<file path="config.mk">
export PLATFORM = asap7
export DESIGN_NAME = eu_dispatch_steer
export DESIGN_NICKNAME = d
export VERILOG_FILES = /design/src/rtl/eu_dispatch_steer.sv
export SDC_FILE = /design/constraint.sdc
export NUM_CORES = 1
export LEC_CHECK = 0
export ABC_CLOCK_PERIOD_IN_PS = 790
export BUFFER_PORTS_ARGS = -buffer_cell BUFx2_ASAP7_75t_R
export CELL_PAD_IN_SITES_DETAIL_PLACEMENT = 1
export CELL_PAD_IN_SITES_GLOBAL_PLACEMENT = 1
export CORE_MARGIN = 1
export CORE_UTILIZATION = 42
export CORNER = WC
export CTS_CLUSTER_SIZE = 28
export DETAILED_ROUTE_END_ITERATION = 10
export GPL_ROUTABILITY_DRIVEN = 0
export GPL_TIMING_DRIVEN = 1
export PLACE_DENSITY = 0.89
export SLEW_MARGIN = 10
export SYNTH_ARGS = -nofsm -noshare
export SYNTH_HDL_FRONTEND = slang
export SYNTH_SLANG_ARGS = --single-unit
</file>
<file path="constraint.sdc">
# times in ps, capacitances in fF
create_clock -name clk -period 790 [get_ports clk]
set_input_delay 237 -clock clk [delete_from_list [all_inputs] [get_ports clk]]
set_output_delay 237 -clock clk [all_outputs]
set_load 0.5 [all_outputs]
</file>
<file path="src/rtl/eu_dispatch_steer.sv">
// Round-robin dispatch steering from rename to NUM_EU execution units, gated by
// per-EU credit counters that mirror each EU's IQueue occupancy.
module eu_dispatch_steer #(
    parameter int NUM_EU   = 4,
    parameter int IQ_DEPTH = 4,
    parameter int INSTR_W  = 32,
    localparam int IDX_W   = (NUM_EU > 1) ? $clog2(NUM_EU) : 1,
    localparam int CW      = $clog2(IQ_DEPTH + 1)
) (
    input  logic               clk,
    input  logic               reset,
    input  logic               flush_i,
    input  logic [INSTR_W-1:0] in_instr_i,
    input  logic               in_valid_i,
    output logic               in_ready_o,
    output logic [INSTR_W-1:0] disp_instr_o,
    output logic [NUM_EU-1:0]  disp_valid_o,
    output logic [IDX_W-1:0]   disp_eu_idx_o,
    input  logic [NUM_EU-1:0]  eu_retire_i,
    output logic               credit_err_o
);

    logic [CW-1:0]      credit_q [NUM_EU];
    logic [CW-1:0]      credit_d [NUM_EU];
    logic [IDX_W-1:0]   rr_ptr_q, rr_ptr_d;
    logic [INSTR_W-1:0] disp_instr_q, disp_instr_d;
    logic [NUM_EU-1:0]  disp_valid_q, disp_valid_d;
    logic [IDX_W-1:0]   disp_idx_q, disp_idx_d;
    logic               err_q, err_d;

    logic [NUM_EU-1:0]  avail;
    logic [IDX_W-1:0]   sel;
    logic [IDX_W:0]     cand;
    logic               found;
    logic               fire;
    logic               dec;

    always_comb begin
        for (int e = 0; e < NUM_EU; e++) begin
            avail[e] = (credit_q[e] != '0);
        end
    end

    // Search starts at rr_ptr and wraps explicitly, so NUM_EU need not be a power of two.
    always_comb begin
        sel   = '0;
        found = 1'b0;
        cand  = '0;
        for (int k = 0; k < NUM_EU; k++) begin
            cand = {1'b0, rr_ptr_q} + (IDX_W+1)'(k);
            if (cand >= (IDX_W+1)'(NUM_EU)) begin
                cand = cand - (IDX_W+1)'(NUM_EU);
            end
            if (!found && avail[cand[IDX_W-1:0]]) begin
                found = 1'b1;
                sel   = cand[IDX_W-1:0];
            end
        end
    end

    assign in_ready_o = !flush_i && (|avail);
    assign fire       = in_valid_i && in_ready_o;

    always_comb begin
        err_d = err_q;
        dec   = 1'b0;
        for (int e = 0; e < NUM_EU; e++) begin
            credit_d[e] = credit_q[e];
            if (flush_i) begin
                credit_d[e] = CW'(IQ_DEPTH);
            end else begin
                dec = fire && (sel == IDX_W'(e));
                if (eu_retire_i[e] && !dec) begin
                    if (credit_q[e] == CW'(IQ_DEPTH)) begin
                        err_d = 1'b1;
                    end else begin
                        credit_d[e] = credit_q[e] + CW'(1);
                    end
                end else if (dec && !eu_retire_i[e]) begin
                    credit_d[e] = credit_q[e] - CW'(1);
                end
            end
        end
    end

    // Strobe is a one-cycle pulse; instruction and index hold between dispatches.
    always_comb begin
        disp_valid_d = '0;
        disp_instr_d = disp_instr_q;
        disp_idx_d   = disp_idx_q;
        rr_ptr_d     = rr_ptr_q;
        if (flush_i) begin
            rr_ptr_d = '0;
        end else if (fire) begin
            for (int e = 0; e < NUM_EU; e++) begin
                disp_valid_d[e] = (sel == IDX_W'(e));
            end
            disp_instr_d = in_instr_i;
            disp_idx_d   = sel;
            rr_ptr_d     = (sel == IDX_W'(NUM_EU - 1)) ? '0 : sel + IDX_W'(1);
        end
    end

    always_ff @(posedge clk) begin
        if (reset) begin
            for (int e = 0; e < NUM_EU; e++) begin
                credit_q[e] <= CW'(IQ_DEPTH);
            end
            rr_ptr_q     <= '0;
            disp_instr_q <= '0;
            disp_valid_q <= '0;
            disp_idx_q   <= '0;
            err_q        <= 1'b0;
        end else begin
            for (int e = 0; e < NUM_EU; e++) begin
                credit_q[e] <= credit_d[e];
            end
            rr_ptr_q     <= rr_ptr_d;
            disp_instr_q <= disp_instr_d;
            disp_valid_q <= disp_valid_d;
            disp_idx_q   <= disp_idx_d;
            err_q        <= err_d;
        end
    end

    assign disp_instr_o  = disp_instr_q;
    assign disp_valid_o  = disp_valid_q;
    assign disp_eu_idx_o = disp_idx_q;
    assign credit_err_o  = err_q;

endmodule
</file>
==> results of run 1 <==
-- power breakdown --
part	switching, mW	total [mW]	internal (mW)
Sequential	0.00124	0.0671	0.0657
Combinational	0.0103	0.0227	0.0119
Clock	0.0205	0.0316	0.0111
Total	0.0321	0.121	0.0888
-- metal layers --
layer,up-vias,wire [um]
M4,60,83
M1,1277,-
M7,-,0
M5,0,51
M3,182,459
M2,1755,349
M6,0,0
-- worst reg2reg max path: cells and delay by family, from the launching register on --
kind,cells,stage delay (ps)
AOI/OAI and AO/OA,5,237
and+or+nand+nor,2,176
DFF,1,144
adders and majority gates,1,54
buffers and inverters,2,46
-- flip-flops by register name, indices dropped and copies added (netlist names) --
| name | cells |
|---|---|
| rr_ptr_q | 2 |
| disp_instr_o | 32 |
| disp_eu_idx_o | 2 |
| credit_err_o | 1 |
| credit_q | 12 |
| disp_valid_o | 4 |
-- cells in the mapped netlist (5+ instances only) --
| cell | n |
|---|---|
| AND2x2_ASAP7_75t_R | 6 |
| AND3x1_ASAP7_75t_R | 11 |
| AND4x1_ASAP7_75t_R | 8 |
| AO21x1_ASAP7_75t_R | 36 |
| BUFx2_ASAP7_75t_R | 47 |
| BUFx3_ASAP7_75t_R | 10 |
| DFFHQNx1_ASAP7_75t_R | 53 |
| INVx1_ASAP7_75t_R | 60 |
| NAND2x1_ASAP7_75t_R | 13 |
| NOR3x1_ASAP7_75t_R | 5 |
| OA211x2_ASAP7_75t_R | 37 |
| OA21x2_ASAP7_75t_R | 12 |
| OA31x2_ASAP7_75t_R | 7 |
| OAI21x1_ASAP7_75t_R | 5 |
| OR3x1_ASAP7_75t_R | 15 |
-- path summary, 6_finish.rpt --
path              cells past startpoint                     startpoint  slack (ps)                       endpoint
setup reg to reg                     10    credit_q[0][0]$_SDFFE_PP0P_         115    credit_q[2][2]$_SDFFE_PP1P_
hold / removal                        2  disp_eu_idx_o[0]$_SDFFE_PP0P_         102  disp_eu_idx_o[0]$_SDFFE_PP0P_
hold reg to reg                       2  disp_eu_idx_o[0]$_SDFFE_PP0P_         102  disp_eu_idx_o[0]$_SDFFE_PP0P_
setup / recovery                      4    credit_q[0][0]$_SDFFE_PP0P_         109                     in_ready_o
-- cell families after synthesis --
| family | share of synthesized area, % |
|---|---|
| buf+inv | 17.4 |
| xor+xnor | 0.354 |
| simple gates | 17.2 |
| compound gates | 30.0 |
| fa+ha+maj | 0.901 |
| flops | 34.1 |
-- cell type report --
cell class | instances | share of cell area (%)
multi-input cells | 192 | 44.7
repair buffers | 84 | 12.5
inverters | 60 | 5.34
clock inverters | 1 | 0.237
flip-flops and latches | 53 | 31.5
well taps | 76 | 4.51
clock buffers | 7 | 1.31
-- stage by stage --
stage | hold slack (ps) | instance area [sq um] | std cells
2_1_floorplan | 93.2 | 45.3 | 368
3_5_place_dp | 104 | 48.4 | 465
6_report | 102 | 49.1 | 473
4_1_cts | 103 | 49.1 | 473
3_3_place_gp | 103 | 48.4 | 465
5_1_grt | 107 | 49.1 | 473
==> impl_metrics.sql, run 1 <==
INSERT INTO impl_metrics (metric_group, metric, value, unit) VALUES
('synthesis', 'ys_dominant_reg_cell', 'DFFHQNx1_ASAP7_75t_R', ''),
('synthesis', 'syn-cell-area', '45.3', 'sq um'),
('synthesis', 'yosys_warnings', '1', ''),
('clock_tree', 'tritoncts_clock_tree', 'done', ''),
('place', 'pre_cts_slack', '101', 'ps'),
('detailed_routing', 'drc', '0', ''),
('sta', 'slew-limit-headroom', '25.4', '%'),
('synthesis', 'synth.largest_area_cell', 'DFFHQNx1_ASAP7_75t_R', ''),
('synthesis', 'synth_seq_cells', '53', ''),
('setup_path', 'kind_of_start_point_of_the_critical_path', 'flip-flop', ''),
('clock_tree', 'ctsRootBufferMaster', 'BUFx2_ASAP7_75t_R', ''),
('cells_and_area', 'filler_instances', '718', ''),
('setup_path', 'path_cells', 'NAND3x1 > OR5x1 > AND2x2 > BUFx2', ''),
('pwr', 'report.power.total', '0.121', 'mW'),
('sta', 'final.min_clock_period', '681', 'ps'),
('synthesis', 'synth.top_cell.area_share', '34.1', '%'),
('cells_and_area', 'antenna_cell_count', '0', ''),
('sta', 'setup_slack', '109', 'ps'),
('detailed_routing', 'initialDrtViolationCount', '103', ''),
('clock_tree', 'post-cts-setup-buffers', '0', ''),
('synthesis', 'total_nets_after_synthesis', '410', ''),
('place', 'io_buffers', '79', ''),
('detailed_routing', 'drt_wirelength', '944', 'um'),
('grt', 'grtUsagem4', '2.26', '%'),
('setup_path', 'critical-path-max-stage-delay', '144', 'ps'),
('die', 'die-area', '153', 'sq um'),
('grt', 'groute.usage.overall', '7.52', '%'),
('die', 'initial_core_util', '42.8', '%'),
('synthesis', 'syn_avg_cell_area', '0.123', 'sq um'),
('grt', 'grt_pass1_wl', '1.52', 'mm'),
('sta', 'timing.final.max_slew_violations', '0', ''),
('cells_and_area', 'layout_commonest_cell', 'BUFx2_ASAP7_75t_R', ''),
('cells_and_area', 'layout.nets', '438', ''),
('die', 'num_io_pins', '80', ''),
('die', 'die-width', '12.4', 'um'),
('detailed_routing', 'postRouteAntennaNets', '0', ''),
('hold_path', 'hold_path.class', 'reg2reg', ''),
('synthesis', 'netlist-cell-type-count', '39', ''),
('synthesis', 'synthesis.instances', '368', ''),
('clock_tree', 'cts.sink_count', '53', ''),
('sta', 'setup_viol', '0', ''),
('synthesis', 'yosysSeqAreaShare', '34.1', '%'),
('clock_tree', 'clk_path_buf_depth', '2', ''),
('clock_tree', 'cts-resized-gates', '0', ''),
('detailed_routing', 'vias_per_cell', '6.92', ''),
('setup_path', 'required', '553', 'ps'),
('clock_tree', 'htree_levels', '2', ''),
('cells_and_area', 'area_delta_synth_final', '8.47', '%'),
('setup_path', 'timing_worst_setup_path_type', 'reg2out', ''),
('cells_and_area', 'final_core_utilization', '46.4', '%'),
('sta', 'setup_skew', '10.6', 'ps'),
('cells_and_area', 'layout-drive-gt1-share', '42.1', '%'),
('setup_path', 'critPathCaptureType', 'output pin', ''),
('setup_path', 'worst-path-max-fanout', '9', ''),
('detailed_routing', 'route.vias.total', '3274', ''),
('clock_tree', 'clk_transition_reported_paths', '77', 'ps'),
('place', 'dpl.hpwl', '694', 'um'),
('die', 'row_count', '38', ''),
('synthesis', 'synth_async_sr_flop_share', '0', '%'),
('synthesis', 'ys_top_cells_by_area', 'DFFHQNx1_ASAP7_75t_R, OA211x2_ASAP7_75t_R, BUFx2_ASAP7_75t_R, AO21x1_ASAP7_75t_R, INVx1_ASAP7_75t_R', ''),
('cells_and_area', 'area.sequential', '15.5', 'sq um'),
('sta', 'timing.setup.tns', '0', 'ps'),
('status', 'run_status', 'finished clean', ''),
('clock_tree', 'clk_latency', '90', 'ps'),
('detailed_routing', 'drt-wirelength-per-cell', '2.00', 'um'),
('grt', 'grt_pass1_vias', '3283', ''),
('sta', 'maxClockFrequency', '1470', 'MHz'),
('grt', 'grtUsagem2', '16.5', '%'),
('die', 'chipHeight', '12.4', 'um'),
('grt', 'grt_start_max_net_pins', '43', ''),
('die', 'core-area', '106', 'sq um');
Power figures use the tool's default switching activity.
==> inputs of run 2 (changes only) <==
--- a/config.mk
+++ b/config.mk
@@ -17,4 +17,5 @@
 export GPL_ROUTABILITY_DRIVEN = 0
 export GPL_TIMING_DRIVEN = 1
+export MAX_ROUTING_LAYER = M5
 export PLACE_DENSITY = 0.89
 export SLEW_MARGIN = 10
==> constraint.sdc (replaced) <==
# times in ps, capacitances in fF
create_clock -name clk -period 790 [get_ports clk]
set_input_delay 237 -clock clk [delete_from_list [all_inputs] [get_ports clk]]
set_output_delay 237 -clock clk [all_outputs]
set_load 10 [all_outputs]
==> run 2 against run 1 <==
  * Register-to-register slack gained 4 ps
  * Sequential share of layout area grew 0.075 points
  * First-iteration DRC count shrank 9.7%
  * Wire length shrank 0.53%
  * Cell count shrank 0.21%
  * Critical path type unchanged
  * Critical endpoint unchanged
  * Largest power group unchanged
==> impl_metrics.sql, run 2 (synthesized netlist as in run 1, its figures left out) <==
INSERT INTO impl_metrics (metric_group, metric, value, unit) VALUES
('status', 'run_status', 'finished clean', ''),
('cells_and_area', 'antenna_cell_count', '0', ''),
('cells_and_area', 'layout-drive-gt1-share', '41.9', '%'),
('setup_path', 'worstReg2RegStart', 'credit_q[0][0]$_SDFFE_PP0P_', ''),
('detailed_routing', 'drt-wirelength-per-cell', '1.99', 'um'),
('sta', 'hold-worst-slack', '105', 'ps'),
('sta', 'final.min_clock_period', '708', 'ps'),
('sta', 'setup_viol', '0', ''),
('place', 'io_buffers', '79', ''),
('cells_and_area', 'largest_register_ff_count', '32', ''),
('clock_tree', 'post-cts-setup-buffers', '0', ''),
('die', 'initial_core_util', '42.8', '%'),
('detailed_routing', 'drt_wirelength', '939', 'um'),
('die', 'die-width', '12.4', 'um'),
('sta', 'timing.final.max_slew_violations', '0', ''),
('die', 'core-area', '106', 'sq um'),
('detailed_routing', 'postRouteAntennaNets', '0', ''),
('pwr', 'ir_drop', '1.07', 'mV'),
('setup_path', 'worst-path-max-fanout', '9', ''),
('sta', 'fin_crit_sh', '89.6', '%'),
('grt', 'grt_start_max_net_pins', '43', ''),
('clock_tree', 'clk_path_buf_depth', '2', ''),
('hold_path', 'hold_path_startpoint', 'credit_err_o$_SDFF_PP0_', ''),
('setup_path', 'worstRegToRegCells', '10', ''),
('place', 'pre_cts_slack', '109', 'ps'),
('pwr', 'power_density', '2650', 'mW/mm^2'),
('pwr', 'report.power.total', '0.130', 'mW'),
('die', 'chipHeight', '12.4', 'um'),
('die', 'die-area', '153', 'sq um'),
('pwr', 'power_leakage', '592', 'nW'),
('grt', 'grt_pass1_wl', '1.50', 'mm'),
('setup_path', 'worst_setup_slack_for_register_to_register_paths', '119', 'ps'),
('cells_and_area', 'layout_commonest_cell', 'BUFx2_ASAP7_75t_R', ''),
('hold_path', 'hold_path.class', 'reg2reg', ''),
('sta', 'maxClockFrequency', '1410', 'MHz'),
('setup_path', 'kind_of_start_point_of_the_critical_path', 'flip-flop', ''),
('setup_path', 'cp_data_arrival_time', '471', 'ps'),
('setup_path', 'critPathCaptureType', 'output pin', ''),
('clock_tree', 'clk_transition_reported_paths', '77', 'ps'),
('sta', 'worst_pin_slew', '239', 'ps'),
('clock_tree', 'clk_latency', '89', 'ps'),
('die', 'num_io_pins', '80', ''),
('detailed_routing', 'drt-pass1-iter-count', '3', ''),
('cells_and_area', 'layout.nets', '438', ''),
('grt', 'grt.overflow.total', '0', ''),
('sta', 'timing.setup.tns', '0', 'ps'),
('detailed_routing', 'vias_per_cell', '6.84', ''),
('setup_path', 'crit_start', 'credit_q[0][0]$_SDFFE_PP0P_', ''),
('die', 'row_count', '38', ''),
('sta', 'setup_skew', '12.3', 'ps'),
('sta', 'setup_slack', '82.2', 'ps'),
('sta', 'grt_setup_unrepaired', 'no', ''),
('clock_tree', 'tritoncts_clock_tree', 'done', ''),
('hold_path', 'min_delay_path_depth', '1', ''),
('detailed_routing', 'drc', '0', ''),
('flow_run', 'cap_viol_max_count', '0', ''),
('hold_path', 'hold-path-endpoint', 'credit_err_o$_SDFF_PP0_', ''),
('clock_tree', 'ctsRootBufferMaster', 'BUFx2_ASAP7_75t_R', ''),
('clock_tree', 'htree_levels', '2', ''),
('clock_tree', 'cts-resized-gates', '0', ''),
('clock_tree', 'cts.sink_count', '53', ''),
('detailed_routing', 'initialDrtViolationCount', '93', ''),
('setup_path', 'required', '553', 'ps'),
('grt', 'groute.usage.overall', '9.64', '%'),
('cells_and_area', 'area_delta_synth_final', '8.21', '%'),
('detailed_routing', 'route.vias.total', '3230', ''),
('cells_and_area', 'mostFrequentLayoutCells', 'BUFx2_ASAP7_75t_R, INVx1_ASAP7_75t_R, DFFHQNx1_ASAP7_75t_R', ''),
('setup_path', 'r2r_end', 'credit_q[2][2]$_SDFFE_PP1P_', ''),
('clock_tree', 'tritoncts.num_buffers', '5', ''),
('grt', 'grt_pass1_vias', '3244', ''),
('sta', 'finalHoldViolations', '0', ''),
('place', 'dpl.hpwl', '698', 'um'),
('sta', 'slew-limit-headroom', '25.4', '%'),
('clock_tree', 'cts_hold_buffers', '0', ''),
('setup_path', 'timing_worst_setup_path_type', 'reg2out', '');
## run 2: cell types whose count changed in the layout (fill, tap and decap cells not counted)
cell               previous run  this run
INVx6_ASAP7_75t_R             1         0
INVx3_ASAP7_75t_R             0         1
BUFx2_ASAP7_75t_R            90        89
## run 2: area by class of cell
| class | instances | area, sq um |
|---|---|---|
| inverters | 60 | 2.62 |
| repair buffers | 84 | 6.12 |
| flip-flops and latches | 53 | 15.5 |
| fillers | 710 | 56.8 |
| clock buffers | 6 | 0.569 |
| multi-input cells | 192 | 21.9 |
| clock inverters | 1 | 0.0729 |
| well taps | 76 | 2.22 |
## run 2: through the flow
step	instance area [sq um]	util, %	instances
after global placement	48.4	45.7	465
after detailed placement	48.4	45.7	465
after CTS	49.0	46.3	472
after global routing	49.0	46.3	472
final	49.0	46.3	472
after floorplan	45.3	-	368
## run 2: layer usage
layer,vias up,wire [um],GRT usage [%]
M7,-,0,-
M6,0,0,-
M5,0,55,2.48
M4,58,63,1.79
M3,158,456,15.4
M2,1738,363,16.3
M1,1276,-,-
## run 2: critical path, cell delays in order (launching register included)
cell and delay (ps):
DFFHQNx1_ASAP7_75t_R 143, NAND3x1_ASAP7_75t_R 31, OR5x1_ASAP7_75t_R 101, AND2x2_ASAP7_75t_R 47, BUFx2_ASAP7_75t_R 55
## run 2: how the worst max path moves through the flow
| stage | endpoint | cells past startpoint |
|---|---|---|
| floorplan | credit_q[2][2]$_SDFFE_PP1P_ | 12 |
| global placement | credit_q[1][0]$_SDFFE_PP0P_ | 8 |
| detailed placement | credit_q[1][0]$_SDFFE_PP0P_ | 8 |
| CTS | in_ready_o | 4 |
| global route | in_ready_o | 4 |
| finish | in_ready_o | 4 |
## run 2: power by group
| group | internal, mW | switching [mW] |
|---|---|---|
| Clock | 0.00979 | 0.0196 |
| Sequential | 0.0657 | 0.00122 |
| Combinational | 0.0121 | 0.0209 |
